`src/rtl/pingpong_pkg.sv`:
```
// pingpong_pkg
// Shared constants and types for the write (A) side of the ping-pong frame
// buffer. Imported by the frame writer, its trigger detector and the bus
// interface.
//   ADDR_W  : frame address width
//   DATA_W  : sample width
//   DEPTH   : samples per frame (2**ADDR_W)
//   state_t : frame writer state encoding
package pingpong_pkg;

   localparam int ADDR_W = 7;
   localparam int DATA_W = 8;
   localparam int DEPTH  = 1 << ADDR_W;

   // WAIT_RDY : idle, waiting for the buffer side to offer a free frame
   // ARM      : hunting for the trigger (or the first sample in free-run)
   // CAPTURE  : writing the remaining samples of the frame
   // FINISH   : one cycle that announces the completed frame
   typedef enum logic [1:0] {
      WAIT_RDY = 2'd0,
      ARM      = 2'd1,
      CAPTURE  = 2'd2,
      FINISH   = 2'd3
   } state_t;

endpackage

```
`src/rtl/pingpong_frame_writer_if.sv`:
```
// pingpong_frame_writer_if
// Bundles the sample stream coming in from the ADC front end and the A-side
// write port of the ping-pong buffer.
//   s_valid, s_data : sample strobe and unsigned sample
//   readya          : buffer A side ready for a new frame
//   addra/wea/dina  : frame write port
//   finisha         : one-cycle frame-complete pulse
// Modports:
//   master : the frame writer (consumes samples, drives the write port)
//   slave  : the environment (sample source plus buffer)
interface pingpong_frame_writer_if;
   import pingpong_pkg::*;

   logic              s_valid;
   logic [DATA_W-1:0] s_data;
   logic              readya;
   logic [ADDR_W-1:0] addra;
   logic              wea;
   logic [DATA_W-1:0] dina;
   logic              finisha;

   modport master (
      input  s_valid,
      input  s_data,
      input  readya,
      output addra,
      output wea,
      output dina,
      output finisha
   );

   modport slave (
      output s_valid,
      output s_data,
      output readya,
      input  addra,
      input  wea,
      input  dina,
      input  finisha
   );

endinterface

```
`src/rtl/pp_trig_detect.sv`:
```
// pp_trig_detect
// Level-crossing detector for the frame writer. Remembers the previously
// accepted (non-triggering) sample and compares it against the current one.
//   clka     : clock
//   rstb     : synchronous active-high reset
//   clear    : forget the previous sample (asserted on ARM entry)
//   update   : store cur as the previous sample
//   cur      : current sample
//   level    : trigger threshold (unsigned)
//   rising   : 1 = rising crossing, 0 = falling crossing
//   crossing : combinational crossing indication for cur
module pp_trig_detect
   import pingpong_pkg::*;
(
   input  logic              clka,
   input  logic              rstb,
   input  logic              clear,
   input  logic              update,
   input  logic [DATA_W-1:0] cur,
   input  logic [DATA_W-1:0] level,
   input  logic              rising,
   output logic              crossing
);

   logic [DATA_W-1:0] prev;
   logic              prev_valid;

   // A fresh frame must not trigger against a sample left over from the
   // previous arming, so clear behaves like a local reset.
   always_ff @(posedge clka) begin
      if (rstb || clear) begin
         prev       <= '0;
         prev_valid <= 1'b0;
      end else if (update) begin
         prev       <= cur;
         prev_valid <= 1'b1;
      end
   end

   // The threshold itself counts as the far side of the crossing, so a ramp
   // that lands exactly on the level triggers.
   always_comb begin
      crossing = 1'b0;
      if (prev_valid) begin
         if (rising) begin
            crossing = (prev < level) && (cur >= level);
         end else begin
            crossing = (prev > level) && (cur <= level);
         end
      end
   end

endmodule

```
`src/rtl/pingpong_frame_writer.sv`:
```
// pingpong_frame_writer
// Producer on the write (A) side of the ping-pong frame buffer. Decimates an
// 8-bit sample stream, optionally waits for a level crossing, then writes one
// DEPTH-sample frame at addresses 0..DEPTH-1, pulses finisha and waits for
// readya before capturing again.
//   clka            : clock, rising edge
//   rstb            : synchronous active-high reset
//   bus             : sample stream + A-side write port (master modport)
//   cfg_decim       : keep 1 of every cfg_decim+1 valid samples
//   cfg_trig_en     : 1 = start on level crossing, 0 = free-run
//   cfg_trig_rising : 1 = rising crossing, 0 = falling
//   cfg_trig_level  : trigger threshold
//   busy            : high in ARM, CAPTURE and FINISH
//   frame_cnt       : completed frames, wrapping
//   drop_cnt        : samples discarded in WAIT_RDY/FINISH, saturating
module pingpong_frame_writer
   import pingpong_pkg::*;
#(
   parameter int DECIM_W = 8,
   parameter int CNT_W   = 16
) (
   input  logic                    clka,
   input  logic                    rstb,
   pingpong_frame_writer_if.master bus,
   input  logic [DECIM_W-1:0]      cfg_decim,
   input  logic                    cfg_trig_en,
   input  logic                    cfg_trig_rising,
   input  logic [DATA_W-1:0]       cfg_trig_level,
   output logic                    busy,
   output logic [CNT_W-1:0]        frame_cnt,
   output logic [CNT_W-1:0]        drop_cnt
);

   state_t              state;
   logic [DECIM_W-1:0]  decim_cnt;
   logic [DECIM_W-1:0]  decim_cfg;
   logic                trig_en_cfg;
   logic                trig_rising_cfg;
   logic [DATA_W-1:0]   trig_level_cfg;
   logic [ADDR_W-1:0]   idx;

   logic                capturing;
   logic                accept;
   logic                crossing;
   logic                trig_hit;
   logic                trig_update;
   logic                trig_clear;
   logic                dropping;

   assign capturing   = (state == ARM) || (state == CAPTURE);
   assign accept      = bus.s_valid && capturing && (decim_cnt == '0);
   assign trig_hit    = !trig_en_cfg || crossing;
   assign trig_update = accept && (state == ARM) && !trig_hit;
   assign trig_clear  = (state == WAIT_RDY) && bus.readya;
   assign dropping    = bus.s_valid && ((state == WAIT_RDY) || (state == FINISH));

   pp_trig_detect u_trig (
      .clka     (clka),
      .rstb     (rstb),
      .clear    (trig_clear),
      .update   (trig_update),
      .cur      (bus.s_data),
      .level    (trig_level_cfg),
      .rising   (trig_rising_cfg),
      .crossing (crossing)
   );

   // Frame sequencer. wea/finisha default low every cycle so each write and
   // each frame-complete pulse lasts exactly one cycle. The configuration is
   // only sampled on ARM entry so that mid-frame changes cannot tear a frame.
   always_ff @(posedge clka) begin
      if (rstb) begin
         state           <= WAIT_RDY;
         decim_cnt       <= '0;
         decim_cfg       <= '0;
         trig_en_cfg     <= 1'b0;
         trig_rising_cfg <= 1'b0;
         trig_level_cfg  <= '0;
         idx             <= '0;
         bus.addra       <= '0;
         bus.wea         <= 1'b0;
         bus.dina        <= '0;
         bus.finisha     <= 1'b0;
         busy            <= 1'b0;
         frame_cnt       <= '0;
         drop_cnt        <= '0;
      end else begin
         bus.wea     <= 1'b0;
         bus.finisha <= 1'b0;

         if (dropping && (drop_cnt != '1)) begin
            drop_cnt <= drop_cnt + CNT_W'(1);
         end

         // Decimation counts every valid sample while the frame is open,
         // accepted or not; a zero count marks the sample to keep.
         if (bus.s_valid && capturing) begin
            if (decim_cnt == '0) begin
               decim_cnt <= decim_cfg;
            end else begin
               decim_cnt <= decim_cnt - DECIM_W'(1);
            end
         end

         case (state)
            WAIT_RDY: begin
               if (bus.readya) begin
                  state           <= ARM;
                  busy            <= 1'b1;
                  decim_cnt       <= '0;
                  decim_cfg       <= cfg_decim;
                  trig_en_cfg     <= cfg_trig_en;
                  trig_rising_cfg <= cfg_trig_rising;
                  trig_level_cfg  <= cfg_trig_level;
               end
            end
            ARM: begin
               if (accept && trig_hit) begin
                  bus.wea   <= 1'b1;
                  bus.addra <= '0;
                  bus.dina  <= bus.s_data;
                  idx       <= ADDR_W'(1);
                  state     <= CAPTURE;
               end
            end
            CAPTURE: begin
               if (accept) begin
                  bus.wea   <= 1'b1;
                  bus.addra <= idx;
                  bus.dina  <= bus.s_data;
                  idx       <= idx + ADDR_W'(1);
                  if (idx == ADDR_W'(DEPTH - 1)) begin
                     state <= FINISH;
                  end
               end
            end
            FINISH: begin
               bus.finisha <= 1'b1;
               frame_cnt   <= frame_cnt + CNT_W'(1);
               busy        <= 1'b0;
               state       <= WAIT_RDY;
            end
            default: begin
               state <= WAIT_RDY;
               busy  <= 1'b0;
            end
         endcase
      end
   end

endmodule
```
`src/flat_wrapper.sv`:
```
// flat-port wrapper written by rule: the top's interface ports become plain ports
module pingpong_frame_writer_flat import pingpong_pkg::*;
#(
   parameter int DECIM_W = 8,
   parameter int CNT_W   = 16
)
  (clka, rstb, cfg_decim, cfg_trig_en, cfg_trig_rising, cfg_trig_level, busy, frame_cnt, drop_cnt, bus_s_valid, bus_s_data, bus_readya, bus_addra, bus_wea, bus_dina, bus_finisha);
  pingpong_frame_writer_if bus_i ();
  input  logic clka;
  input  logic rstb;
  input  logic [DECIM_W-1:0] cfg_decim;
  input  logic cfg_trig_en;
  input  logic cfg_trig_rising;
  input  logic [DATA_W-1:0] cfg_trig_level;
  output logic busy;
  output logic [CNT_W-1:0] frame_cnt;
  output logic [CNT_W-1:0] drop_cnt;
  input wire logic [$bits(bus_i.s_valid)-1:0] bus_s_valid;
  input wire logic [$bits(bus_i.s_data)-1:0] bus_s_data;
  input wire logic [$bits(bus_i.readya)-1:0] bus_readya;
  output wire logic [$bits(bus_i.addra)-1:0] bus_addra;
  output wire logic [$bits(bus_i.wea)-1:0] bus_wea;
  output wire logic [$bits(bus_i.dina)-1:0] bus_dina;
  output wire logic [$bits(bus_i.finisha)-1:0] bus_finisha;
  assign bus_i.s_valid = bus_s_valid;
  assign bus_i.s_data = bus_s_data;
  assign bus_i.readya = bus_readya;
  assign bus_addra = bus_i.addra;
  assign bus_wea = bus_i.wea;
  assign bus_dina = bus_i.dina;
  assign bus_finisha = bus_i.finisha;
  pingpong_frame_writer #(.DECIM_W(DECIM_W), .CNT_W(CNT_W)) u_core (.clka(clka), .rstb(rstb), .bus(bus_i), .cfg_decim(cfg_decim), .cfg_trig_en(cfg_trig_en), .cfg_trig_rising(cfg_trig_rising), .cfg_trig_level(cfg_trig_level), .busy(busy), .frame_cnt(frame_cnt), .drop_cnt(drop_cnt));
endmodule
```
`config.mk`:
```
export PLATFORM = asap7
export DESIGN_NAME = pingpong_frame_writer_flat
export DESIGN_NICKNAME = d
export VERILOG_FILES = /design/src/rtl/pingpong_pkg.sv /design/src/rtl/pingpong_frame_writer_if.sv /design/src/rtl/pp_trig_detect.sv /design/src/rtl/pingpong_frame_writer.sv /design/src/flat_wrapper.sv
export SDC_FILE = /design/constraint.sdc
export NUM_CORES = 1
export LEC_CHECK = 0
export BUFFER_PORTS_ARGS = -buffer_cell BUFx2_ASAP7_75t_R
export CAP_MARGIN = 10
export CORE_MARGIN = 1.5
export CORE_UTILIZATION = 55
export CORNER = WC
export DETAILED_ROUTE_END_ITERATION = 10
export GPL_ROUTABILITY_DRIVEN = 0
export PLACE_DENSITY = 0.78
export SETUP_SLACK_MARGIN = 5.0
export SLEW_MARGIN = 10
export SYNTH_ARGS = -nofsm -noshare
export SYNTH_HDL_FRONTEND = slang
export SYNTH_SLANG_ARGS = --single-unit
export TNS_END_PERCENT = 50
```
`constraint.sdc`:
```
# times in ps, capacitances in fF
create_clock -name clka -period 655 [get_ports clka]
set_clock_uncertainty 20 [all_clocks]
set_input_delay 131 -clock clka [delete_from_list [all_inputs] [get_ports clka]]
set_output_delay 131 -clock clka [all_outputs]
set_load 1 [all_outputs]
```
==> results.toml <==
[worst_setup_path]
ff2ff_path_depth = 8
crit_end = "u_core.bus.dina[2]"
required_ps = 724
worstPathArrival_ps = 672
critPathMostFrequentCell = "OA211x2"
setup.worst_path.start = "u_core.trig_level_cfg[6]"
crit_fanout = 8
crit_type = "flop to flop"
r2r_setup_slack_ps = 52
cp-end-kind = "flop"
worst-path-buf-inv = 1
critical_path.top_delay_family = "compound AO/OA/AOI/OAI gates"
slowest_stage = "DFFHQNx1"
rr_endpoint = "u_core.bus.dina[2]"
path_depth = 8
path_cells = "XNOR2x2 -> OA211x2 -> OA211x2 -> AO221x1 -> OA33x2 -> BUFx2 -> AO211x2 -> OA211x2"
cp-start-kind = "flop"
slowest_delay_ps = 109
r2r_start = "u_core.trig_level_cfg[6]"

[detailed_routing]
ant_nets = 0
vias_per_cell = 7.13
postRouteWirelength_um = 1300
wire_per_inst_um = 1.87
via_count = 4935
dr.pass1.iters = 4
drtIter0Drc = 135
remaining_drc_errors = 0

[pwr]
ir_worst_vdd_uv = 1610
p_leak_nw = 997
power_density_nw_per_um2 = 3550

[sta]
setup_violations = 0
rsz0062_at_grt = "false"
fin_crit_ps = 603
clock.fmax_mhz = 1660
tns_ps = 0
relSlewSlack_pct = 35.0
min_period_over_period_pct = 92.0
slew_viol_final = 0
finalHoldViolCount = 0
worstMarginPinSlew_ps = 208

[clocking]
cts_hold_buf = 0
cts-root-buf = "BUFx4"
clkTransAtPathRegs_ps = 41
clock_latency_ps = 95
cts_resized = 0
clockBufferDepth = 2
cts_buffers = 9
cts_htree_levels = 3
cts_setup_buffers = 0
cts_tree = "done"
clock_sinks = 94

[yosys]
syn_avg_cell_area_um2 = 0.126
synth.net_count = 601
syn_area_um2 = 72.1
yosysWarningCount = 1
synth.top_cell.area_share_pct = 38.0
synth_xor_area_share_pct = 4.71
postSynthCellCount = 571
synthAdderAreaFrac_pct = 0.182
synth-simple-area-share_pct = 23.7
synth_area_leaders = "DFFHQNx1, OA211x2, BUFx2, NAND2x1, INVx1"
synth_compound_area_share_pct = 21.9
yosys_most_used_dff = "DFFHQNx1"
synth.distinct_cells = 36
synth_comb_area_leader = "simple AND/OR/NAND/NOR gates"
ys_async_sr_fraction_pct = 0
synth_top_area_cell = "DFFHQNx1"
synth-seq-cells = 94
yosysSeqAreaShare_pct = 38.0

[finish]
area_growth_syn_to_layout_pct = 7.99
drive_gt1_share_pct = 38.5
fin_nets = 635
final.fill_count = 663
antenna_cells = 0
postLayoutCoreUtil_pct = 61.7
final_area_um2 = 77.8
finalNonFillerCells = 692

[grt]
grt_usage_pct = 7.66
overflow = 0
grt_max_degree = 36
grt_pass1_wl_um = 2160
grt_pass1_vias = 4707

[place]
place_inst = 676
port_buffers = 79
postPlaceCellArea_um2 = 76.1
dp_hpwl_um = 1000

[floorplanning]
row_count = 41
start_util_pct = 57.1
io-pin-count = 80
core_um2 = 126
die_h_um = 14.4
die_area_um2 = 209
die_w_um = 14.4

[min_path]
hp-class = "input pin to flop"

[job]
drv_cap = 0

[outcome]
outcome = "finished clean"
[stage by stage]
| step | total power, W | setup slack [ps] | hold slack (ps) |
|---|---|---|---|
| 4_1_cts | 0.000278 | 51.9 | 57.1 |
| 5_1_grt | 0.000285 | 40.5 | 52.2 |
| 3_3_place_gp | 0.000204 | 39.4 | 66.0 |
| 2_1_floorplan | 0.000202 | 24.6 | 61.3 |
| 6_report | 0.000277 | 52.2 | 59.8 |
| 3_5_place_dp | 0.000205 | 32.7 | 67.5 |
[sequential cells by signal, summed over array words and instances, names as in the netlist, 2 cells and up]
register / cells
u_core.bus.addra: 7
u_core.bus.dina: 8
u_core.decim_cfg: 8
u_core.decim_cnt: 8
u_core.drop_cnt: 16
u_core.frame_cnt: 16
u_core.idx: 7
u_core.state: 2
u_core.trig_level_cfg: 8
u_core.u_trig.prev: 8
[synthesized netlist by cell type (all sizes together) (2+ instances only)]
cell type and count:
DFFHQN 94, AND3 38, AO211 9, AND4 14, NOR2 8, OA21 15
AO21 10, INV 78, AO221 2, XNOR2 13, OAI22 6, OA211 48
OR4 20, AO22 4, OR2 16, XOR2 8, BUF 66, AOI21 14
AOI211 3, OR3 20, NAND2 45, OR5 6, AND2 17, OAI21 8
[metal layers]
layer,up-vias,track usage (%),routed length (um),share of wire (%)
M7,-,0,0,0
M6,0,0,0,0
M5,0,2.80,50,3.9
M4,59,2.52,113,8.7
M3,275,15.3,626,48
M2,2604,16.8,503,39
M1,1997,-,-,-
[worst min-delay path by stage]
stage / start / end / cells past startpoint
2_1_floorplan: u_core.drop_cnt[15] / u_core.drop_cnt[15] / 1
3_3_place_gp: u_core.drop_cnt[15] / u_core.drop_cnt[15] / 1
3_5_place_dp: u_core.drop_cnt[15] / u_core.drop_cnt[15] / 1
4_1_cts: cfg_decim[0] / u_core.decim_cfg[0] / 2
5_1_grt: cfg_decim[4] / u_core.decim_cfg[4] / 2
6_report: cfg_decim[4] / u_core.decim_cfg[4] / 2
[placed cells by master (no fill, tap or decap), drive strengths merged, types with 9 or more instances in the layout]
| cell | n |
|---|---|
| OA21 | 15 |
| NAND2 | 45 |
| OA211 | 48 |
| OR3 | 20 |
| AND4 | 14 |
| BUF | 103 |
| XNOR2 | 13 |
| AND2 | 17 |
| AO21 | 10 |
| AOI21 | 14 |
| OR4 | 20 |
| AND3 | 38 |
| AO211 | 9 |
| OR2 | 16 |
| DFFHQN | 94 |
| INV | 80 |
[power breakdown]
group | total (W) | internal, W | switching, W
Combinational | 0.0000504 | 0.0000248 | 0.0000249
Sequential | 0.000149 | 0.000142 | 0.00000649
Clock | 0.0000770 | 0.0000348 | 0.0000422
[final cells by class]
type / instances / area, um^2 / share of cell area [%]
Sequential cell: 94 / 27.4 / 35.2
Multi-Input combinational cell: 333 / 36.4 / 46.7
Inverter: 78 / 3.43 / 4.40
Clock buffer: 14 / 1.59 / 2.04
Timing Repair Buffer: 89 / 6.50 / 8.35
Tap cell: 82 / 2.39 / 3.07
Clock inverter: 2 / 0.146 / 0.187
[logic make-up after synthesis]
kind of cell / Yosys count
and+or+nand+nor: 186
buffers and inverters: 144
AOI/OAI and AO/OA: 125
DFF: 94
xor gates and xnor gates: 21
adders and majority gates: 1
(Power assumes the default switching activity.)
